File: config.mk
export PLATFORM = asap7
export DESIGN_NAME = stage_sequencer
export DESIGN_NICKNAME = d
export VERILOG_FILES = /design/src/rtl/stage_sequencer.sv
export SDC_FILE = /design/constraint.sdc
export NUM_CORES = 1
export LEC_CHECK = 0
export BUFFER_PORTS_ARGS = -buffer_cell BUFx2_ASAP7_75t_R
export CORE_MARGIN = 1
export CORE_UTILIZATION = 57
export CORNER = BC
export CTS_CLUSTER_DIAMETER = 50
export CTS_CLUSTER_SIZE = 30
export DETAILED_ROUTE_END_ITERATION = 6
export HOLD_SLACK_MARGIN = 10.0
export PLACE_DENSITY = 0.82
export SLEW_MARGIN = 10
export SYNTH_ARGS = -nofsm -noshare
export SYNTH_HDL_FRONTEND = slang
export SYNTH_SLANG_ARGS = --single-unit
File: constraint.sdc
# times in ps, capacitances in fF
create_clock -name clk -period 300 [get_ports clk]
set_input_delay 15 -clock clk [delete_from_list [all_inputs] [get_ports clk]]
set_output_delay 15 -clock clk [all_outputs]
set_load 5 [all_outputs]
File: src/rtl/stage_sequencer.sv
// Five-stage sequencer for the non-pipelined LEGv8 datapath: one-hot stage enables,
// memory handshake with timeout, halt control and retirement/cycle counters.
module stage_sequencer #(
   parameter int unsigned MEM_TIMEOUT = 15,
   parameter int unsigned MAX_INSTR   = 0,
   parameter int unsigned CNT_W       = 32
) (
   input  logic             clk,
   input  logic             reset,
   input  logic             run,
   input  logic             mem_read,
   input  logic             mem_write,
   input  logic             reg_write,
   input  logic             halt_req,
   input  logic             mem_ack,
   output logic             pc_reset,
   output logic             fetch_en,
   output logic             decode_en,
   output logic             execute_en,
   output logic             mem_en,
   output logic             mem_req,
   output logic             wb_en,
   output logic             pc_update,
   output logic             halted,
   output logic             fault,
   output logic [CNT_W-1:0] retired,
   output logic [CNT_W-1:0] cycles
);

   localparam logic [3:0] S_IDLE      = 4'd0;
   localparam logic [3:0] S_FETCH     = 4'd1;
   localparam logic [3:0] S_DECODE    = 4'd2;
   localparam logic [3:0] S_EXECUTE   = 4'd3;
   localparam logic [3:0] S_MEMORY    = 4'd4;
   localparam logic [3:0] S_MEM_WAIT  = 4'd5;
   localparam logic [3:0] S_WRITEBACK = 4'd6;
   localparam logic [3:0] S_HALT      = 4'd7;
   localparam logic [3:0] S_FAULT     = 4'd8;

   localparam logic [7:0]       TMO_LIMIT     = 8'(MEM_TIMEOUT);
   localparam logic [CNT_W-1:0] RETIRE_LIMIT  = CNT_W'(MAX_INSTR);
   localparam bit               HALT_ON_COUNT = (MAX_INSTR != 0);

   logic [3:0]       state;
   logic [3:0]       state_next;
   logic [7:0]       tmo_cnt;
   logic [7:0]       tmo_inc;
   logic [7:0]       tmo_next;
   logic             mem_access;
   logic [CNT_W-1:0] retired_inc;

   assign mem_access  = mem_read | mem_write;
   assign tmo_inc     = tmo_cnt + 8'd1;
   assign retired_inc = retired + CNT_W'(1);

   always_comb begin
      state_next = state;
      tmo_next   = '0;
      case (state)
         S_IDLE:      if (run) state_next = S_FETCH;
         S_FETCH:     state_next = S_DECODE;
         S_DECODE:    state_next = S_EXECUTE;
         S_EXECUTE:   state_next = S_MEMORY;
         S_MEMORY: begin
            if (mem_access && !mem_ack) state_next = S_MEM_WAIT;
            else                        state_next = S_WRITEBACK;
         end
         S_MEM_WAIT: begin
            // ack is checked first so a same-cycle ack beats the timeout
            if (mem_ack) begin
               state_next = S_WRITEBACK;
            end else begin
               tmo_next = tmo_inc;
               if (tmo_inc == TMO_LIMIT) state_next = S_FAULT;
            end
         end
         S_WRITEBACK: begin
            if (halt_req)                                        state_next = S_HALT;
            else if (HALT_ON_COUNT && retired_inc == RETIRE_LIMIT) state_next = S_HALT;
            else if (run)                                        state_next = S_FETCH;
            else                                                 state_next = S_IDLE;
         end
         S_HALT:      state_next = S_HALT;
         S_FAULT:     state_next = S_FAULT;
         default:     state_next = S_IDLE;
      endcase
   end

   // Outputs are decoded from state_next so each flop holds the value for the state being entered.
   // mem_req/wb_en use controls seen on the entry edge; they are stable from DECODE onward.
   always_ff @(posedge clk or negedge reset) begin
      if (!reset) begin
         state      <= S_IDLE;
         tmo_cnt    <= '0;
         pc_reset   <= 1'b1;
         fetch_en   <= 1'b0;
         decode_en  <= 1'b0;
         execute_en <= 1'b0;
         mem_en     <= 1'b0;
         mem_req    <= 1'b0;
         wb_en      <= 1'b0;
         pc_update  <= 1'b0;
         halted     <= 1'b0;
         fault      <= 1'b0;
         retired    <= '0;
         cycles     <= '0;
      end else begin
         state      <= state_next;
         tmo_cnt    <= tmo_next;
         pc_reset   <= 1'b0;
         fetch_en   <= (state_next == S_FETCH);
         decode_en  <= (state_next == S_DECODE);
         execute_en <= (state_next == S_EXECUTE);
         mem_en     <= (state_next == S_MEMORY) || (state_next == S_MEM_WAIT);
         mem_req    <= (state_next == S_MEM_WAIT) || ((state_next == S_MEMORY) && mem_access);
         wb_en      <= (state_next == S_WRITEBACK) && reg_write;
         pc_update  <= (state_next == S_WRITEBACK);
         halted     <= (state_next == S_HALT) || (state_next == S_FAULT);
         fault      <= (state_next == S_FAULT);
         if (state == S_WRITEBACK) retired <= retired_inc;
         if (state != S_HALT && state != S_FAULT) cycles <= cycles + CNT_W'(1);
      end
   end

endmodule

* Word level (Yosys, flattened, before mapping)
Cells that the tools add are included.
Storage, ports and cells: word-level logic and storage cells 55, bits in writable memories 0, memories kept 0, bits in latches 0, register bits after elaboration 86, ROM bits 0, output and inout bits 74, bits of input ports 8
Operators by class: shift-type cells 0, magnitude comparators 0, add/subtract/negate cells 3, $mul 0, reductions and logical operators 9, div/mod/pow operators 0, bitwise logic cells 1, eq/ne operators 19, mux-type cells 9
Operators by type and width (count):
- adder 32 x 1 -> 32 bit (second input constant) | 2
- case mux 4 bit (9 select lines) | 1
- equality test 4 x 3 -> 1 bit (second input constant) | 8
- equality test 4 x 2 -> 1 bit (second input constant) | 4
- 2-to-1 mux 8 bit | 2
- 2-to-1 mux 4 bit | 3
- adder 8 x 1 -> 8 bit (second input constant) | 1
- equality test 4 x 1 -> 1 bit (second input constant) | 2
- equality test 4 bit (second input constant) | 2
- equality test 8 x 4 -> 1 bit (second input constant) | 1
- logical AND 1 bit | 4
- zero test 4 bit | 1
- != test 4 x 3 -> 1 bit (second input constant) | 1
- != test 4 bit (second input constant) | 1
- logical OR 1 bit | 3
- 2-to-1 mux 3 bit | 1
- 2-to-1 mux 2 bit | 1
- zero test 1 bit | 1
- 2-to-1 mux 1 bit | 1
- bitwise OR 1 bit | 1

* Logic depth before layout (Yosys ltp)
Gate-level depths: netlist of the first run.
depth in word-level cells 8, depth in mapped cells 9, gate-level depth less buffers 7

* Least setup slack after synthesis of the first run
Ideal clock, no wire load.
path kind register to register, start register state[2], end register cycles[26], period minus slack after synthesis 270.0 ps, buffers on the path 2, cell stages (with the launch flop) 10, path slack 30.0 ps, data required time 284.4 ps, setup time 15.6 ps, arrival time 254.5 ps, cell sequence DFFASRHQNx1 BUFx6f AND2x4 AO31x2 OR4x2 OR3x2 OR4x1 BUFx6f OR5x1 XNOR2x1
Between the ends: word-level cells in the longest chain between the ends 2, elaborated cells on any way between the ends 3, classes of those cells eq/ne (2); reduce/logical (1)
RTL lines:
- start: declaration | RTL line 44 | logic [3:0] state;
- start signal: assignment | RTL line 108 | state <= state_next;
- != test 4 x 3 -> 1 bit / != test 4 bit (equally long branches) | RTL line 121 | if (state != S_HALT && state != S_FAULT) cycles <= cycles + CNT_W'(1);
- logical AND 1 bit (*) | RTL line 121
- end signal: assignment | RTL line 121
- end: declaration | RTL line 27 | output logic [CNT_W-1:0] cycles
Every way passes the cells marked *; elsewhere a longest branch is shown, timed or not. A chain may end at the register's enable or synchronous reset.

==> results of run 1 <==
area by class of cell:
type	count	area, um2	share of cell area
Tie cell	86	3.762	0.05078
Sequential cell	85	32.22	0.4350
Tap cell	74	2.158	0.02913
Clock buffer	12	1.239	0.01673
Clock inverter	1	0.07290	0.0009841
Inverter	82	3.616	0.04881
Timing Repair Buffer	101	7.465	0.1008
Multi-Input combinational cell	209	23.55	0.3179
power by group through the flow:
stage                     Combinational (mW)  Sequential [mW]  Clock [mW]
after floorplan                        0.389            0.410           0
after global placement                 0.455            0.419           0
after detailed placement               0.460            0.422           0
after CTS                              0.473            0.412       0.230
after global routing                   0.494            0.417       0.243
final                                  0.474            0.412       0.227
worst paths after layout:
check,end,slack (ps),depth (start not counted)
max,cycles[26],12,7
min,retired[20],10,4
max reg2reg,cycles[26],12,7
min reg2reg,cycles[31],42,2
max in group asynchronous,pc_reset,245,4
min in group clk,tmo_cnt[0],13,5
metrics by stage:
stage / hold slack, ps / utilization / area, um2
after floorplan: -10.79 / - / 63.95
after global placement: 25.96 / 0.7044 / 71.82
after detailed placement: 26.20 / 0.7044 / 71.82
after CTS: 10.41 / 0.7266 / 74.08
after global routing: 10.28 / 0.7266 / 74.08
final: 9.524 / 0.7266 / 74.08
layer usage:
metal  vias up  GRT usage  share of wire
M7           -          0              0
M3         206     0.1761           0.50
M6           0          0              0
M1        1502          -              -
M2        2230     0.1939           0.35
M5           0    0.04261          0.055
M4          54    0.02499          0.096
synthesized netlist by cell type, drive strengths merged:
master / number
NAND2: 7
OR2: 10
TIEHI: 1
AND4: 3
TIELO: 1
DFFASRHQN: 85
NOR2: 8
AO221: 1
AND3: 15
AO31: 2
OA211: 3
XNOR2: 47
NOR3: 2
INV: 82
OR4: 16
AO21: 5
AND2: 25
OR5: 6
OA21: 1
OR3: 39
XOR2: 2
BUF: 8
OAI21: 17
what timing repair did:
action | 4_1_cts | 5_1_grt
gates resized for setup | 0 | 0
hold buffers | 13 | 0
hold endpoints to repair | 25 | 0
worst max-delay path, cell delays in order (launching register included):
cell	delay, ps
DFFASRHQNx1	64
INVx2	13
AO31x2	18
OR4x2	39
OR3x2	35
OR4x1	51
OR5x1	42
XNOR2x1	10
sequential cells by signal, summed over array words and instances (netlist names):
name	cells
fault	1
mem_en	1
state	3
halted	1
pc_update	1
cycles	32
fetch_en	1
execute_en	1
mem_req	1
decode_en	1
wb_en	1
tmo_cnt	8
retired	32
pc_reset	1
cell families (layout without fill, tap and decap cells):
family	Yosys count	in the layout	share of synthesized area
AND/OR/NAND/NOR	131	131	0.2017
buffers and inverters	90	196	0.07329
flip-flops	85	85	0.5346
XOR/XNOR	49	49	0.1311
AO/OA/AOI/OAI	29	29	0.05781
other	2	86	0.001451
==> reports/metrics.csv, run 1 <==
metric,value,unit
GRT Util Overall,0.08843,
CP Class,flip-flop to flip-flop,
Post-layout nets,582,
worst skew pair latency,47,ps
Leakage,35.57,nW
Comb pwr share,0.426,
Clock Power Share,0.204,
final hold violations,0,
RSZ-0062 raised after global routing,no,
DRT M2 WL,361,um
Via density,6.142,
core area,102.0,um2
first-pass GRT wire length,1759,um
Max-slew headroom,0.7593,
DR WL M4,100,um
die area,150.9,um2
Setup crit start,fault,
max-cap violations,0,
Setup Buffers After CTS,0,
worst endpoint required time,334,ps
CTS buffer count,9,
# IOs,82,
H-tree Lvls,3,
share of cells above drive strength 1,0.3576,
row count,37,
Worst-path clk slew,28,ps
dpl cells,624,
final setup fails,0,
peak supply drop,5714,uV
yosys warns,1,
Worst-Margin Slew,77.03,ps
Int Power,0.6665,mW
most frequent cells in the layout,"103 x BUFx2, 85 x DFFASRHQNx1, 85 x TIEHIx1",
HPWL Detailed,815.8,um
period utilization,0.9611,
max-slew violation count,0,
PortBufs,81,
Inserted Diodes,0,
status,"complete, no violations",
CTS tree,built,
fmax,3468,MHz
Clock Sinks,85,
GRT overflow,0,
WL M3,527,um
post-synth cell types,32,
CP arrival,322,ps
FF-to-FF Start,fault,
Root Driver,BUFx2,
number of global-route vias before repair,3862,
top-area cell type share of the netlist area,0.5346,
final antenna-violating net count,0,
Worst Setup End Kind,flip-flop,
DR WL/cell,1.609,um
GP Congestion,0.5309,
clock buffer depth,2,
switching power,0.4465,mW
HP Class,input port to asynchronous set/reset pin,
Chip Width,12.28,um
drt drc,0,
synth top area cells,"DFFASRHQNx1 53%, XNOR2x2 12%, INVx1 5.8%, OR3x1 5.5%, AND2x2 3.5%",
largest net degree at the start of global routing,34,
synthesized flop and latch total,85,
FILL cells,527,
DRT Wirelength,1046,um
Setup Skew,4.026,ps
Flop pwr share,0.370,
"commonest non-fill, non-tap cell in the layout",BUFx2,
drt initial violations,105,
sequential fraction of the synthesis area,0.5346,
post-synthesis cell count,386,
Initial Util,0.5912,
vias,3992,
pre-CTS setup slack,16.50,ps
Power Density,15020,nW/um2
final setup margin,11.67,ps
fin crit period,288.3,ps
largest area contributor in the netlist,DFFASRHQNx1,
TNS Setup,0,ps
"Avg Cell Area, Syn",0.1562,um2
crit path max fanout,10,
"Cell Count, Final, Fillers Out",650,
Synth-to-Final Area Change,22.91,%
power consumption,1.113,mW
Die Y,12.28,um
area of the mapped netlist,60.27,um2
TritonRoute pass-1 iters,4,
switch share,0.4012,
CP startpoint kind,flip-flop,
Power figures use the tool's default switching activity.
==> inputs of run 2 (changes only) <==
--- a/config.mk
+++ b/config.mk
@@ -7,13 +7,14 @@
 export LEC_CHECK = 0
 export BUFFER_PORTS_ARGS = -buffer_cell BUFx2_ASAP7_75t_R
 export CORE_MARGIN = 1
-export CORE_UTILIZATION = 57
+export CORE_UTILIZATION = 50
 export CORNER = BC
 export CTS_CLUSTER_DIAMETER = 50
 export CTS_CLUSTER_SIZE = 30
 export DETAILED_ROUTE_END_ITERATION = 6
 export HOLD_SLACK_MARGIN = 10.0
-export PLACE_DENSITY = 0.82
+export PLACE_DENSITY = 0.74
+export REMOVE_ABC_BUFFERS = 1
 export SLEW_MARGIN = 10
 export SYNTH_ARGS = -nofsm -noshare
 export SYNTH_HDL_FRONTEND = slang
==> reports/metrics.csv, run 2 (same netlist as run 1, synthesis figures left out) <==
metric,value,unit
Worst path max stage delay,62,ps
hold_ws,13.24,ps
CTS tree,built,
TritonRoute pass-1 iters,2,
fin crit period,279.6,ps
Root Driver,BUFx4,
worst endpoint required time,334,ps
final antenna-violating net count,0,
final setup fails,0,
core area,117.8,um2
Worst-Margin Slew,88.06,ps
status,"complete, no violations",
die area,168.5,um2
Setup Buffers After CTS,0,
most frequent cells in the layout,"94 x BUFx2, 85 x DFFASRHQNx1, 85 x TIEHIx1",
drt drc,0,
# IOs,82,
max-cap violations,0,
crit path max fanout,10,
"Cell Count, Final, Fillers Out",657,
Clock Sinks,85,
"Slowest-stage cell, CP",DFFASRHQNx1,
first-pass GRT wire length,1732,um
clock buffer depth,2,
number of global-route vias before repair,3768,
Post-layout nets,581,
CP startpoint kind,flip-flop,
Die Y,12.98,um
largest net degree at the start of global routing,45,
max-slew violation count,0,
worst skew pair latency,48,ps
biggest regs,"cycles: 32 flops, retired: 32 flops, tmo_cnt: 8 flops",
DR WL M4,103,um
CP arrival,313,ps
H-tree Lvls,3,
hold_buf cts,12,
HP Class,input port to flip-flop,
Max-slew headroom,0.7248,
DRT M2 WL,380,um
fmax,3577,MHz
TNS Setup,0,ps
Leakage,35.97,nW
CTS buffer count,9,
Initial Util,0.5116,
DRT Wirelength,1045,um
dpl cells,630,
PortBufs,81,
DR WL/cell,1.591,um
GRT overflow,0,
Synth-to-Final Area Change,23.71,%
GP Congestion,0.5586,
worst path cell trace,INVx2 > AO31x2 > OR4x2 > OR3x2 > OR4x1 > OR5x1 > XNOR2x1,
Worst-path clk slew,19,ps
final setup margin,20.44,ps
drt initial violations,71,
RSZ-0062 raised after global routing,no,
post-cts sizing count,0,
"commonest non-fill, non-tap cell in the layout",BUFx2,
Setup Skew,3.708,ps
final hold violations,0,
Inserted Diodes,0,
Via density,6.006,
period utilization,0.9319,
WL M3,521,um
peak supply drop,10170,uV
pre-CTS setup slack,24.35,ps
share of cells above drive strength 1,0.3588,
GRT Util Overall,0.07931,
Chip Width,12.98,um
CP Class,flip-flop to flip-flop,
HPWL Detailed,802.1,um
FILL cells,610,
Worst Setup End Kind,flip-flop,
vias,3946,
Power Density,15320,nW/um2
row count,40,
-- run 2: critical path: cells and delay by family, from the launching register on --
kind,cells,cell delay (ps)
buf+inv,1,13
flops,1,62
simple gates,4,159
xor+xnor,1,11
compound gates,1,18
-- run 2: final timing paths --
check / from / end / slack [ps] / cells past startpoint
worst max-delay path: fault / cycles[26] / 20 / 7
worst min-delay path: mem_write / mem_req / 13 / 4
worst max register to register: fault / cycles[26] / 20 / 7
worst min register to register: cycles[31] / cycles[31] / 42 / 2
max in group asynchronous: reset / retired[10] / 223 / 5
min in group asynchronous: reset / retired[21] / 13 / 4
-- run 2: routing by layer --
| layer | global-route usage | vias up | share of wire |
|---|---|---|---|
| M1 | - | 1500 | - |
| M2 | 0.1793 | 2160 | 0.36 |
| M3 | 0.1566 | 235 | 0.50 |
| M4 | 0.02632 | 51 | 0.099 |
| M5 | 0.02991 | 0 | 0.037 |
| M6 | 0 | 0 | 0 |
| M7 | 0 | - | 0 |
-- run 2: layout make-up --
| class | count | area (um2) | area share |
|---|---|---|---|
| tie | 86 | 3.762 | 0.05045 |
| clock buffer | 12 | 1.400 | 0.01877 |
| tap | 80 | 2.333 | 0.03129 |
| sequential | 85 | 32.22 | 0.4321 |
| inverter | 82 | 3.616 | 0.04849 |
| clock inverter | 3 | 0.2333 | 0.003129 |
| multi-input combinational | 209 | 23.55 | 0.3158 |
| timing repair buffer | 100 | 7.450 | 0.09992 |
-- run 2: power by group --
group          total [mW]  internal, mW  leakage (nW)  switching (mW)
clock network       0.262         0.119          1.27           0.143
registers           0.412         0.359          8.78          0.0534
logic               0.468         0.212          25.9           0.257
total                1.14         0.689          36.0           0.453
-- run 2: per-stage QoR --
stage / utilization / cell area (um2) / power [mW]
2_1_floorplan: - / 63.15 / 0.7729
3_3_place_gp: 0.6116 / 72.05 / 0.8787
3_5_place_dp: 0.6116 / 72.05 / 0.8835
4_1_cts: 0.6329 / 74.56 / 1.148
5_1_grt: 0.6329 / 74.56 / 1.184
6_report: 0.6329 / 74.56 / 1.142
==> inputs of run 3 (changes only) <==
--- a/config.mk
+++ b/config.mk
@@ -5,6 +5,7 @@
 export SDC_FILE = /design/constraint.sdc
 export NUM_CORES = 1
 export LEC_CHECK = 0
+export ABC_AREA = 1
 export BUFFER_PORTS_ARGS = -buffer_cell BUFx2_ASAP7_75t_R
 export CORE_MARGIN = 1
 export CORE_UTILIZATION = 50
@@ -13,7 +14,7 @@
 export CTS_CLUSTER_SIZE = 30
 export DETAILED_ROUTE_END_ITERATION = 6
 export HOLD_SLACK_MARGIN = 10.0
-export PLACE_DENSITY = 0.74
+export PLACE_DENSITY = 0.73
 export REMOVE_ABC_BUFFERS = 1
 export SLEW_MARGIN = 10
 export SYNTH_ARGS = -nofsm -noshare
==> constraint.sdc (replaced) <==
# times in ps, capacitances in fF
create_clock -name clk -period 310 [get_ports clk]
set_input_delay 15.5 -clock clk [delete_from_list [all_inputs] [get_ports clk]]
set_output_delay 15.5 -clock clk [all_outputs]
set_load 5 [all_outputs]
==> reports/metrics.csv, run 3 <==
metric,value,unit
HPWL Detailed,956.8,um
worst endpoint required time,345,ps
r2r worst-path depth,8,
Initial Util,0.5085,
first-pass GRT wire length,2008,um
yosys warns,1,
Setup Buffers After CTS,0,
worst hold start,halt_req,
CP arrival,287,ps
GP Congestion,0.5674,
vias,4631,
FILL cells,690,
R2R Setup Slk,58,ps
die area,188.7,um2
Setup Skew,2.901,ps
Via density,6.006,
"count leader, synth",INVx1,
worst path cell trace,NOR2x1 > AND2x4 > NAND2x2 > NOR2x2 > AND4x1 > NAND3x1 > NOR2x1 > XOR2x2,
Chip Width,13.74,um
sequential fraction of the synthesis area,0.4679,
Worst path max stage delay,57,ps
"Primary FF master, synth",DFFASRHQNx1,
area occupied by multi-input gates,31.48,um2
worst hold path depth,5,
pre-CTS setup slack,63.63,ps
"Slowest-stage cell, CP",DFFASRHQNx1,
row count,43,
WL M3,604,um
peak supply drop,5830,uV
Clock Sinks,85,
post-synth cell types,33,
Leakage,40.50,nW
GRT overflow,0,
FF-to-FF Start,state[1],
TritonRoute pass-1 iters,2,
Power Density,14000,nW/um2
final hold violations,0,
CTS buffer count,9,
TNS Setup,0,ps
Die Y,13.74,um
CP Class,flip-flop to flip-flop,
top-area cell type share of the netlist area,0.4679,
# IOs,82,
Finished Cell Area,84.71,um2
"Avg Cell Area, Syn",0.1432,um2
hold worst-path end,halted,
final antenna-violating net count,0,
final setup fails,0,
max-slew violation count,0,
crit path max fanout,14,
placed cell areas,81.04,um2
power consumption,1.186,mW
Inserted Diodes,0,
fmax,3975,MHz
Worst-path clk slew,19,ps
area of the mapped netlist,68.86,um2
largest net degree at the start of global routing,40,
fin crit period,251.6,ps
share of cells above drive strength 1,0.3255,
Max-slew headroom,0.5574,
CP startpoint kind,flip-flop,
drt drc,0,
CP most frequent cell,NOR2x1,
max-cap violations,0,
final setup margin,58.40,ps
R2R Path End,retired[21],
post-synthesis cell count,481,
Root Driver,BUFx4,
Post-layout nets,688,
"Async S/R FF share, synth",1.000,
clock buffer depth,2,
synthesized flop and latch total,85,
GRT Util Overall,0.08128,
"commonest non-fill, non-tap cell in the layout",INVx1,
register area,32.22,um2
DRT Wirelength,1219,um
synth cell count leaders,"107 x INVx1, 85 x DFFASRHQNx1, 47 x NOR2x1",
synth top area cells,"DFFASRHQNx1 47%, XOR2x2 9.5%, INVx1 6.8%, NOR2x1 6.0%, AND3x1 4.3%",
number of global-route vias before repair,4351,
core area,135.4,um2
DR WL M4,105,um
RSZ-0062 raised after global routing,no,
PortBufs,81,
status,"complete, no violations",
period utilization,0.8116,
worst skew pair latency,48,ps
CTS tree,built,
biggest regs,"cycles: 32 flops, retired: 32 flops, tmo_cnt: 8 flops",
DRT M2 WL,465,um
largest area contributor in the netlist,DFFASRHQNx1,
Worst Setup End Kind,flip-flop,
most frequent cells in the layout,"107 x INVx1, 103 x BUFx2, 85 x DFFASRHQNx1, 85 x TIEHIx1, 47 x NOR2x1",
H-tree Lvls,3,
Worst-Margin Slew,141.6,ps
HP Class,input port to flip-flop,
drt initial violations,65,
hold_ws,18.03,ps
DR WL/cell,1.581,um
Synth-to-Final Area Change,23.02,%
[run 3: worst max-delay path, delay by kind of cell, from the launching register on]
family | cells | cell delay (ps)
flip-flops | 1 | 57
AND/OR/NAND/NOR | 7 | 153
XOR/XNOR | 1 | 25
[run 3: final cells by class]
| class | count | share of cell area |
|---|---|---|
| Clock buffer | 13 | 0.02117 |
| Tap cell | 86 | 0.02960 |
| Timing Repair Buffer | 105 | 0.09071 |
| Clock inverter | 3 | 0.003270 |
| Tie cell | 86 | 0.04441 |
| Sequential cell | 85 | 0.3804 |
| Inverter | 112 | 0.05886 |
| Multi-Input combinational cell | 281 | 0.3716 |
[run 3: kinds of logic after synthesis]
family | share of synthesized area
AOI/OAI and AO/OA | 0.08596
xor gates and xnor gates | 0.1004
buffers and inverters | 0.07368
DFF | 0.4679
other | 0.001270
and+or+nand+nor | 0.2708
[run 3: worst max path at each step]
stage,startpoint,end,cells after the start
final,state[1],retired[21],8
after global routing,state[1],retired[21],8
after CTS,state[1],retired[21],8
after detailed placement,state[1],retired[21],8
after global placement,state[1],retired[21],8
after floorplan,fault,retired[21],9
[run 3: power by group]
part           internal [mW]  total (mW)  switching, mW
clock                  0.155       0.302          0.146
combinational          0.184       0.484          0.300
sequential             0.349       0.400         0.0512
[run 3: metrics by stage]
stage,utilization,std cells
after global routing,0.6255,771
after floorplan,-,564
after CTS,0.6245,769
after detailed placement,0.5984,733
final,0.6255,771
after global placement,0.5984,733
[run 3: metal layers]
metal,track usage,vias to the layer above,share of wire
M6,0,0,0
M5,0.03128,0,0.035
M2,0.1839,2530,0.38
M7,0,-,0
M4,0.02393,57,0.086
M1,-,1791,-
M3,0.1606,253,0.50
[run 3: timing repair]
| item | in CTS | in global routing |
|---|---|---|
| hold endpoints to repair | 48 | 2 |
| hold buffers | 20 | 2 |
| resized for setup | 0 | 0 |
